--- src/rtl/tms_sdm_pkg.sv ---
// Shared types and constants for the TMS sigma-delta decimator.
// The serializer state encoding, sample range and channel-index width live here.
package tms_sdm_pkg;

    typedef enum logic [0:0] {
        S_IDLE = 1'b0,
        S_SEND = 1'b1
    } ser_state_e;

    localparam int SAMPLE_MAX = 2;
    localparam int SAMPLE_W   = $clog2(SAMPLE_MAX + 1);
    localparam int CH_W       = 8;

    // One channel's two bitstreams summed into a 0..SAMPLE_MAX sample value.
    function automatic logic [SAMPLE_W-1:0] sdm_sample(input logic [1:0] bits);
        return SAMPLE_W'(bits[0]) + SAMPLE_W'(bits[1]);
    endfunction

endpackage

--- src/rtl/tms_sdm_accum.sv ---
// One saturating boxcar accumulator with a snapshot register.
// The sum output is the value the accumulator would take on this edge.
module tms_sdm_accum
    import tms_sdm_pkg::*;
#(
    parameter int WIDTH = 16
) (
    input  logic                clk,
    input  logic                rst_n,
    input  logic                clr,
    input  logic                add,
    input  logic                snap,
    input  logic [SAMPLE_W-1:0] sample,
    output logic [WIDTH-1:0]    sum,
    output logic [WIDTH-1:0]    shadow
);

    logic [WIDTH-1:0] acc_r;

    function automatic logic [WIDTH-1:0] sat_add(input logic [WIDTH-1:0] a,
                                                 input logic [SAMPLE_W-1:0] b);
        logic [WIDTH:0] t;
        t = {1'b0, a} + (WIDTH+1)'(b);
        if (t[WIDTH]) begin
            sat_add = {WIDTH{1'b1}};
        end else begin
            sat_add = t[WIDTH-1:0];
        end
    endfunction

    // Next accumulator value, including the current sample when adding.
    always_comb begin
        sum = acc_r;
        if (add) begin
            sum = sat_add(acc_r, sample);
        end else begin
            sum = acc_r;
        end
    end

    // Accumulator register: clear has priority over add.
    always_ff @(posedge clk) begin
        if (!rst_n) begin
            acc_r <= {WIDTH{1'b0}};
        end else if (clr) begin
            acc_r <= {WIDTH{1'b0}};
        end else if (add) begin
            acc_r <= sum;
        end
    end

    // Snapshot captures the sum including the window-closing sample.
    always_ff @(posedge clk) begin
        if (!rst_n) begin
            shadow <= {WIDTH{1'b0}};
        end else if (snap) begin
            shadow <= sum;
        end
    end

endmodule

--- src/rtl/tms_sdm_decim.sv ---
// Per-channel SDM decimator: window counter, shadow bank and valid/ready frame serializer.
// Frames closing while a previous frame is still being sent are dropped and flagged.
module tms_sdm_decim
    import tms_sdm_pkg::*;
#(
    parameter int NCH   = 19,
    parameter int WIDTH = 16,
    parameter int CNTW  = 16
) (
    input  logic               CLK,
    input  logic               RESET_N,
    input  logic               ENABLE,
    input  logic               SAMPLE_EN,
    input  logic [NCH*2-1:0]   DIN,
    input  logic [CNTW-1:0]    WINDOW,
    input  logic [NCH-1:0]     CH_MASK,
    output logic               DOUT_VALID,
    input  logic               DOUT_READY,
    output logic [WIDTH-1:0]   DOUT_DATA,
    output logic [CH_W-1:0]    DOUT_CH,
    output logic               DOUT_LAST,
    output logic [15:0]        FRAME_CNT,
    output logic               OVERFLOW
);

    localparam int IDXW = (NCH > 1) ? $clog2(NCH) : 1;

    logic             enable_d_r;
    logic [CNTW-1:0]  window_r;
    logic [CNTW-1:0]  count_r;
    logic [NCH-1:0]   mask_r;
    logic [NCH-1:0]   rem_r;
    ser_state_e       state_r;

    logic             rise_s;
    logic [CNTW-1:0]  win_cur_s;
    logic [NCH-1:0]   mask_cur_s;
    logic             add_s;
    logic             close_s;
    logic             clr_s;
    logic             snap_s;
    logic             ovf_set_s;
    logic             hs_s;
    logic             free_s;
    logic [IDXW-1:0]  cur_idx_s;
    logic [IDXW-1:0]  pick_idx_s;
    logic [IDXW-1:0]  load_idx_s;
    logic [NCH-1:0]   rem_after_s;

    ser_state_e       state_n;
    logic [NCH-1:0]   rem_n;
    logic             valid_n;
    logic             last_n;
    logic [WIDTH-1:0] data_n;
    logic [CH_W-1:0]  ch_n;

    logic [WIDTH-1:0] sum_s    [NCH];
    logic [WIDTH-1:0] shadow_s [NCH];

    function automatic logic [IDXW-1:0] low_idx(input logic [NCH-1:0] m);
        low_idx = {IDXW{1'b0}};
        for (int i = NCH - 1; i >= 0; i--) begin
            if (m[i]) begin
                low_idx = IDXW'(i);
            end
        end
    endfunction

    function automatic logic [NCH-1:0] idx_bit(input logic [IDXW-1:0] i);
        idx_bit = {{(NCH-1){1'b0}}, 1'b1} << i;
    endfunction

    // On the enable edge the live WINDOW/CH_MASK apply before the latch has caught them.
    assign rise_s      = ENABLE & ~enable_d_r;
    assign win_cur_s   = rise_s ? WINDOW  : window_r;
    assign mask_cur_s  = rise_s ? CH_MASK : mask_r;
    assign add_s       = ENABLE && SAMPLE_EN && (win_cur_s != {CNTW{1'b0}});
    assign close_s     = add_s && (count_r == win_cur_s - CNTW'(1));
    assign clr_s       = !ENABLE || close_s;
    assign hs_s        = DOUT_VALID && DOUT_READY;
    assign cur_idx_s   = DOUT_CH[IDXW-1:0];
    assign rem_after_s = rem_r & ~idx_bit(cur_idx_s);
    assign pick_idx_s  = low_idx(rem_after_s);
    assign load_idx_s  = low_idx(mask_cur_s);

    for (genvar i = 0; i < NCH; i++) begin : g_acc
        tms_sdm_accum #(.WIDTH(WIDTH)) u_acc (
            .clk    (CLK),
            .rst_n  (RESET_N),
            .clr    (clr_s),
            .add    (add_s),
            .snap   (snap_s),
            .sample (sdm_sample(DIN[2*i+1 -: 2])),
            .sum    (sum_s[i]),
            .shadow (shadow_s[i])
        );
    end

    // Window counter, parameter latches, frame counter and sticky overflow.
    always_ff @(posedge CLK) begin
        if (!RESET_N) begin
            enable_d_r <= 1'b0;
            window_r   <= {CNTW{1'b0}};
            mask_r     <= {NCH{1'b0}};
            count_r    <= {CNTW{1'b0}};
            FRAME_CNT  <= 16'd0;
            OVERFLOW   <= 1'b0;
        end else begin
            enable_d_r <= ENABLE;
            if (rise_s || close_s) begin
                window_r <= WINDOW;
                mask_r   <= CH_MASK;
            end
            if (!ENABLE || close_s) begin
                count_r <= {CNTW{1'b0}};
            end else if (add_s) begin
                count_r <= count_r + CNTW'(1);
            end
            if (!ENABLE) begin
                FRAME_CNT <= 16'd0;
                OVERFLOW  <= 1'b0;
            end else begin
                if (close_s) begin
                    FRAME_CNT <= FRAME_CNT + 16'd1;
                end
                if (ovf_set_s) begin
                    OVERFLOW <= 1'b1;
                end
            end
        end
    end

    // Serializer next state; a new frame's first beat comes straight from the live sums.
    always_comb begin
        state_n   = state_r;
        rem_n     = rem_r;
        valid_n   = DOUT_VALID;
        data_n    = DOUT_DATA;
        ch_n      = DOUT_CH;
        last_n    = DOUT_LAST;
        snap_s    = 1'b0;
        ovf_set_s = 1'b0;
        free_s    = 1'b0;
        case (state_r)
            S_IDLE: begin
                free_s = 1'b1;
            end
            S_SEND: begin
                if (hs_s && DOUT_LAST) begin
                    state_n = S_IDLE;
                    valid_n = 1'b0;
                    rem_n   = {NCH{1'b0}};
                    free_s  = 1'b1;
                end else if (hs_s) begin
                    rem_n  = rem_after_s;
                    data_n = shadow_s[pick_idx_s];
                    ch_n   = CH_W'(pick_idx_s);
                    last_n = ((rem_after_s & ~idx_bit(pick_idx_s)) == {NCH{1'b0}});
                end else begin
                    free_s = 1'b0;
                end
            end
            default: begin
                state_n = S_IDLE;
                valid_n = 1'b0;
                free_s  = 1'b1;
            end
        endcase
        if (close_s && free_s) begin
            snap_s = 1'b1;
            if (mask_cur_s != {NCH{1'b0}}) begin
                state_n = S_SEND;
                rem_n   = mask_cur_s;
                valid_n = 1'b1;
                data_n  = sum_s[load_idx_s];
                ch_n    = CH_W'(load_idx_s);
                last_n  = ((mask_cur_s & ~idx_bit(load_idx_s)) == {NCH{1'b0}});
            end else begin
                snap_s = 1'b1;
            end
        end else if (close_s) begin
            ovf_set_s = 1'b1;
        end else begin
            ovf_set_s = 1'b0;
        end
    end

    // Serializer state and registered output beat.
    always_ff @(posedge CLK) begin
        if (!RESET_N) begin
            state_r    <= S_IDLE;
            rem_r      <= {NCH{1'b0}};
            DOUT_VALID <= 1'b0;
            DOUT_DATA  <= {WIDTH{1'b0}};
            DOUT_CH    <= {CH_W{1'b0}};
            DOUT_LAST  <= 1'b0;
        end else begin
            state_r    <= state_n;
            rem_r      <= rem_n;
            DOUT_VALID <= valid_n;
            DOUT_DATA  <= data_n;
            DOUT_CH    <= ch_n;
            DOUT_LAST  <= last_n;
        end
    end

endmodule

--- config.mk ---
export PLATFORM = asap7
export DESIGN_NAME = tms_sdm_decim
export DESIGN_NICKNAME = d
export VERILOG_FILES = /design/src/rtl/tms_sdm_pkg.sv /design/src/rtl/tms_sdm_accum.sv /design/src/rtl/tms_sdm_decim.sv
export SDC_FILE = /design/constraint.sdc
export NUM_CORES = 2
export LEC_CHECK = 0
export BUFFER_PORTS_ARGS = -buffer_cell BUFx2_ASAP7_75t_R
export CORE_ASPECT_RATIO = 0.6
export CORE_UTILIZATION = 45
export CORNER = WC
export DETAILED_ROUTE_END_ITERATION = 6
export MAX_ROUTING_LAYER = M5
export SYNTH_ARGS = -nofsm -noshare
export SYNTH_HDL_FRONTEND = slang
export SYNTH_SLANG_ARGS = --single-unit
export TNS_END_PERCENT = 50
--- constraint.sdc ---
# times in ps, capacitances in fF
create_clock -name CLK -period 1018 [get_ports CLK]
set_input_delay 254.5 -clock CLK [delete_from_list [all_inputs] [get_ports CLK]]
set_output_delay 254.5 -clock CLK [all_outputs]
set_load 1 [all_outputs]
== After elaboration in Yosys (flattened, before gate mapping) ==
Index checks and enable logic that the tools add are counted.
Storage, ports and cells
  output and inout port bits: 43
  logic and storage cells: 241
  register bits after elaboration: 723
Cells by class
  $add $sub $neg: 41
  bitwise gates (word level): 12
  reduce and logical (&&, ||, !) cells: 15
  equality and inequality tests: 1
  magnitude comparators: 2
  multiplexer cells: 117
  shift-type cells: 3
Operators with widths (count)
  16-bit two-way mux: 48
  16-bit by 2-bit adder with 17-bit output: 19
  5-bit two-way mux: 38
  16-bit binary-select mux with 5-bit select: 2
  19-bit two-way mux: 6
  19-bit bitwise AND: 3
  19-bit NOT: 3
  1-bit by 5-bit left shift with 19-bit output, first input constant: 3
  8-bit two-way mux: 5
  1-bit by 1-bit adder with 2-bit output: 19
  19-bit zero test: 2
  16-bit by 1-bit adder with 16-bit output, second input constant: 2
  19-bit nonzero test: 1
  1-bit two-way mux: 17
  16-bit == test: 1
  16-bit nonzero test: 1
  16-bit by 1-bit subtractor with 16-bit output, second input constant: 1
  6-bit greater-or-equal comparator, second input constant: 2
  5-bit NOT with 6-bit output: 2
  1-bit logical AND: 6
  1-bit NOT: 3
  1-bit logical OR: 2
  1-bit one-hot mux with 2 select lines: 1
  2-bit AND reduction: 1
  3 further kinds: 3

== Depth between registers and ports, before layout ==
  depth after elaboration: 31
  depth in mapped cells: 20
  depth with buffers taken out: 13

== Hierarchy ==
Synthesis repeated with hierarchy kept, for this count alone.
Second synthesis, totals
  cells, all modules: 6193
  area total of the unflattened synthesis: 744.047 sq um
By module, submodules not included
  tms_sdm_accum (g_acc[0].u_acc ...): cells each 220, area each 27.367 sq um, times used 18
  tms_sdm_decim: cells each 2017, area each 224.999 sq um, times used 1
  tms_sdm_accum (g_acc[8].u_acc): cells each 216, area each 26.448 sq um, times used 1

== Worst setup path after synthesis ==
No wires, ideal clock.
  path type: input to register
  start: input port ENABLE
  end: register mask_r[9]
  buffers on the path: 7
  arrival time: 950.9 ps
  data required time: 990.4 ps
  slack: 39.6 ps
  stages on the path: 18
  cells stage by stage: BUFx6f NAND2x2 BUFx12f NAND3x1 AO222x2 BUFx6f OR2x2 XNOR2x1 OR5x1 OR5x1 BUFx3 OR2x2 BUFx6f AND2x4 BUFx3 NAND2x1 OA211x2 BUFx2
On the way
  cells in the longest elaborated chain, start to end: 6
  elaborated cells on any way between the ends: 9
RTL lines
  start, declared: RTL line tms_sdm_decim.sv:12  | input logic ENABLE,
  1-bit bitwise AND: RTL line tms_sdm_decim.sv:74  | assign rise_s = ENABLE & ~enable_d_r;
  16-bit two-way mux: RTL line tms_sdm_decim.sv:75  | assign win_cur_s = rise_s ? WINDOW : window_r;
  16-bit by 1-bit subtractor with 16-bit output or 16-bit nonzero test (tied branches): RTL line tms_sdm_decim.sv:78, tms_sdm_decim.sv:77
  16-bit == test or 1-bit logical AND (tied branches): RTL line tms_sdm_decim.sv:78, tms_sdm_decim.sv:77
  1-bit logical AND: RTL line tms_sdm_decim.sv:78  | assign close_s = add_s && (count_r == win_cur_s - CNTW'(1));
  1-bit logical OR *: RTL line tms_sdm_decim.sv:110  | if (rise_s || close_s) begin
  end signal, assigned: RTL line tms_sdm_decim.sv:104  | mask_r <= {NCH{1'b0}};
  end, declared: RTL line tms_sdm_decim.sv:31  | logic [NCH-1:0] mask_r;
Mark *: on every way between the ends. The rest lies on a longest branch, timed or not.
A chain may end at the register's enable or synchronous reset.

== Final worst setup path ==
  start: input port ENABLE
  end: register DOUT_DATA[3]
On the way
  cells in the longest elaborated chain, start to end: 27
  elaborated cells on any way between the ends: 55
RTL lines
  1-bit bitwise AND: RTL line tms_sdm_decim.sv:74
  19-bit two-way mux: RTL line tms_sdm_decim.sv:76  | assign mask_cur_s = rise_s ? CH_MASK : mask_r;
  5-bit two-way mux (19 in series): RTL line tms_sdm_decim.sv:63  | if (m[i]) begin
  5-bit NOT with 6-bit output (implied by the code): RTL line tms_sdm_decim.sv:175  | data_n = sum_s[load_idx_s];
  16-bit binary-select mux with 5-bit select: RTL line tms_sdm_decim.sv:175
  16-bit two-way mux (implied by the code) (2 in series): RTL line tms_sdm_decim.sv:175
  16-bit two-way mux: RTL line tms_sdm_decim.sv:171  | if (mask_cur_s != {NCH{1'b0}}) begin
  16-bit two-way mux *: RTL line tms_sdm_decim.sv:169  | if (close_s && free_s) begin
  end signal, assigned: RTL line tms_sdm_decim.sv:194  | DOUT_DATA <= {WIDTH{1'b0}};
  end signal, assigned: RTL line tms_sdm_decim.sv:201  | DOUT_DATA <= data_n;
  end, declared: RTL line tms_sdm_decim.sv:19  | output logic [WIDTH-1:0] DOUT_DATA,
Mark *: on every way between the ends. The rest lies on a longest branch, timed or not. The select of a mux whose other input is x is not followed.

==> run summary <==
Outcome: finished, final reports clean
Area contributors post-synth: DFFHQNx1 32%, NAND2x1 7.6%, BUFx2 7.3%, OA211x2 7.0%, AND3x1 6.4%
M2 WL: 9050 um
Crit Path Max Fanout: 12
Clk pin slew, worst setup/hold paths: 23 ps
Inst Count DP: 5820
Clock share of power: 38.7%
Adder-cell share of the synthesized area: 0.610%
Setup Buffers After CTS: 0
Worst Setup End Kind: flop
Vias per inst: 9.49
First-pass GRT wire length: 31100 um
Largest net degree at the start of global routing: 110
GRT Resource Usage Total: 20.9%
Vias post-DR: 55900
Final worst path period need: 959 ps
Final Cycle Share: 94.2%
Data required, critical path: 1127 ps
Worst Reg-to-Reg Cells: 14
Worst Tran Pin Value: 298 ps
Reg power frac: 42.2%
Post-route cell area: 706 um2
Number of port buffers: 120
Setup violations, final: 0
Wirelength per Cell: 3.88 um
Starting DRT DRC Count: 1646
Routed wl M4: 4630 um
Post-Syn Nets: 5487
FF-to-FF End: DOUT_DATA[3]
Async SR Flop Fraction: 0%
Post-synth top area share: 32.1%
Leakage: 10100 nW
Total of max-cap violations: 0
Post-synthesis xor/xnor area fraction: 2.76%
Mapped Area: 658 um2
Combinational share of power: 19.1%
Top-count cell post-synth: DFFHQNx1
Most used flip-flop cell after synthesis: DFFHQNx1
Net count, final: 5686
Flop-to-flop setup slack: 75 ps
Synth Register Bits: 723
Dpl hpwl: 17800 um
RSZ-0062 raised after global routing: false
PwrDens: 2260 mW/mm2
Syn_area_per_cell: 0.122 um2
Min Hold Slack: 87.8 ps
Post-synthesis compound-gate area fraction: 23.1%
Longest Clk Path Bufs: 3
Die H: 31.6 um
Hold_buf cts: 0
Reg2reg start: DOUT_CH[4]
CP dominant cell by count: BUFx6f
Fmax: 1040 MHz
Clock Sinks: 723
GR Overflow Total: 0
Startpoint type of the worst setup path: input pin
Post-route antenna net violation count: 0
Initial core utilization: 45.3%
Switching pwr: 0.000444 W
Ratio of cells with drive above 1 in the final layout: 36.3%
Post-synthesis simple-gate area fraction: 30.3%
Synth Instances: 5390
H-tree levels: 2
Max-slew violation count: 0
Peak VDD IR: 0.00141 V
CTS Root Cell: BUFx16f
Synth cell count leaders: 723 x DFFHQNx1, 661 x BUFx2, 574 x NAND2x1, 482 x AND3x1, 396 x OA211x2
Synth Warn #: 1
Vias in the first global route: 44400
Endpoints failing hold: 0
Synth area leader: DFFHQNx1
Area growth, synth to finish: 7.39%
Worst-Skew Late Latency: 127 ps
Cell area after placement: 684 um2
Worst Clk Skew: 16.9 ps
CP max-delay cell: OR5x1
Sequential share of the synthesized area: 32.1%
Routed wire length: 22900 um
Die X: 51.4 um
Min-Delay Path Class: reg2reg
Sw Share: 27.8%
Yosys cell types: 52
CTS tree: built
Die area: 0.00162 mm2
End point of the critical path: DOUT_DATA[3]
Drt first pass iters: 5
Worst rel slew slack: 7.01%
Cell Rows: 109
Drt drc: 0
# diodes: 0
CP max stage delay: 79 ps
P_int: 0.00114 W
CTS resizes: 0
Main combinational cell family by area after synthesis: simple AND/OR/NAND/NOR gates
Critical path arrival: 1068 ps
Post-Layout Cell Count: 5894
M3 WL: 8860 um
Worst setup path startpoint: ENABLE
Placer Congestion: 0.792
I/O pins: 121
Core Util, Final: 48.7%
Crit path kind: in2reg
Fillers: 7375
Core area: 0.00145 mm2
Worst path cell trace: BUFx2 > NAND2x2 > BUFx6f > NAND3x1 > AO222x2 > BUFx6f > OR5x1 > BUFx6f > NAND2x2 > BUFx2 > NOR2x1 > OA21x2 > AO222x2 > OR3x1 > OA211x2 > OA211x2
Num CTS Buffers: 40
==> per-stage QoR <==
stage                     setup TNS (ps)  total power (W)  setup slack, ps
after floorplan                        0         0.000900             39.6
after global placement              -953         0.000991            -37.8
after detailed placement           -2475         0.000991            -44.9
after CTS                              0          0.00159             84.9
after global routing                   0          0.00162             58.6
final                                  0          0.00160             58.8
==> worst max-delay path, delay by kind of cell <==
kind	cells	cell delay (ps)
AO/OA/AOI/OAI	5	304
AND/OR/NAND/NOR	6	261
buffers and inverters	5	232
==> metal layers <==
metal,share of wire (%),GRT usage (%)
M7,0,-
M6,0,-
M5,1.4,1.37
M3,39,26.0
M2,40,43.1
M4,20,8.94
==> layout by cell type, fill, tap and decap left out, types with 9 or more instances in the layout <==
master / Yosys / layout
AND2x2: 148 / 148
AND3x1: 482 / 482
AND4x1: 85 / 85
AND5x1: 34 / 34
AO211x2: 14 / 14
AO21x1: 198 / 196
AO221x1: 48 / 48
AO222x2: 20 / 20
AO22x1: 19 / 19
AO31x2: 18 / 18
AO32x1: 61 / 61
AOI211x1: 38 / 38
AOI21x1: 78 / 78
AOI221x1: 10 / 10
AOI22x1: 23 / 23
BUFx2: 661 / 721
BUFx24: 0 / 39
BUFx3: 79 / 80
BUFx4f: 2 / 9
BUFx5: 0 / 20
BUFx6f: 12 / 97
DFFHQNx1: 723 / 723
FAx1: 19 / 19
INVx1: 358 / 358
NAND2x1: 574 / 574
NAND3x1: 17 / 17
NOR2x1: 128 / 128
NOR3x1: 19 / 19
OA211x2: 396 / 396
OA21x2: 167 / 167
OA31x2: 21 / 21
OAI21x1: 104 / 104
OAI22x1: 10 / 10
OR2x2: 115 / 115
OR3x1: 322 / 321
OR4x1: 169 / 169
OR5x1: 64 / 64
XNOR2x2: 86 / 86
XOR2x2: 25 / 25
==> flip-flops by register name, summed over array words and instances, names as in the netlist, 8 cells and up <==
register            flops
g_acc.u_acc.acc_r     304
DOUT_CH                 8
mask_r                 19
g_acc.u_acc.shadow    304
count_r                16
FRAME_CNT              16
rem_r                  19
DOUT_DATA              16
window_r               16
==> cell families after synthesis <==
logic type	Yosys count
buffers and inverters	1117
flip-flops	723
AO/OA/AOI/OAI	1250
adder cells (fa/ha/maj)	20
AND/OR/NAND/NOR	2167
XOR/XNOR	113
==> how the worst min path moves through the flow <==
stage                            start            to  cells after the start
after floorplan           FRAME_CNT[4]  FRAME_CNT[4]                      1
final                       DOUT_CH[6]    DOUT_CH[6]                      2
after global routing      FRAME_CNT[4]  FRAME_CNT[4]                      1
after detailed placement    DOUT_CH[7]    DOUT_CH[7]                      2
after global placement    FRAME_CNT[4]  FRAME_CNT[4]                      1
after CTS                   DOUT_CH[7]    DOUT_CH[7]                      2
==> power by group through the flow <==
stage	registers, W	clock network (W)	logic (W)
after floorplan	0.000696	0	0.000204
after global placement	0.000697	0	0.000294
after detailed placement	0.000697	0	0.000294
after CTS	0.000675	0.000616	0.000295
after global routing	0.000674	0.000636	0.000308
final	0.000674	0.000619	0.000305
==> cell type report <==
cell class	count	area [um2]	area share, %
inverters	360	15.8	2.23
clock inverters	12	1.71	0.242
flip-flops and latches	723	211	29.9
multi-input cells	3550	373	52.8
clock buffers	62	20.9	2.96
repair buffers	914	75.8	10.7
well taps	273	7.96	1.13
Note: power is estimated with default switching activity, not from simulation.
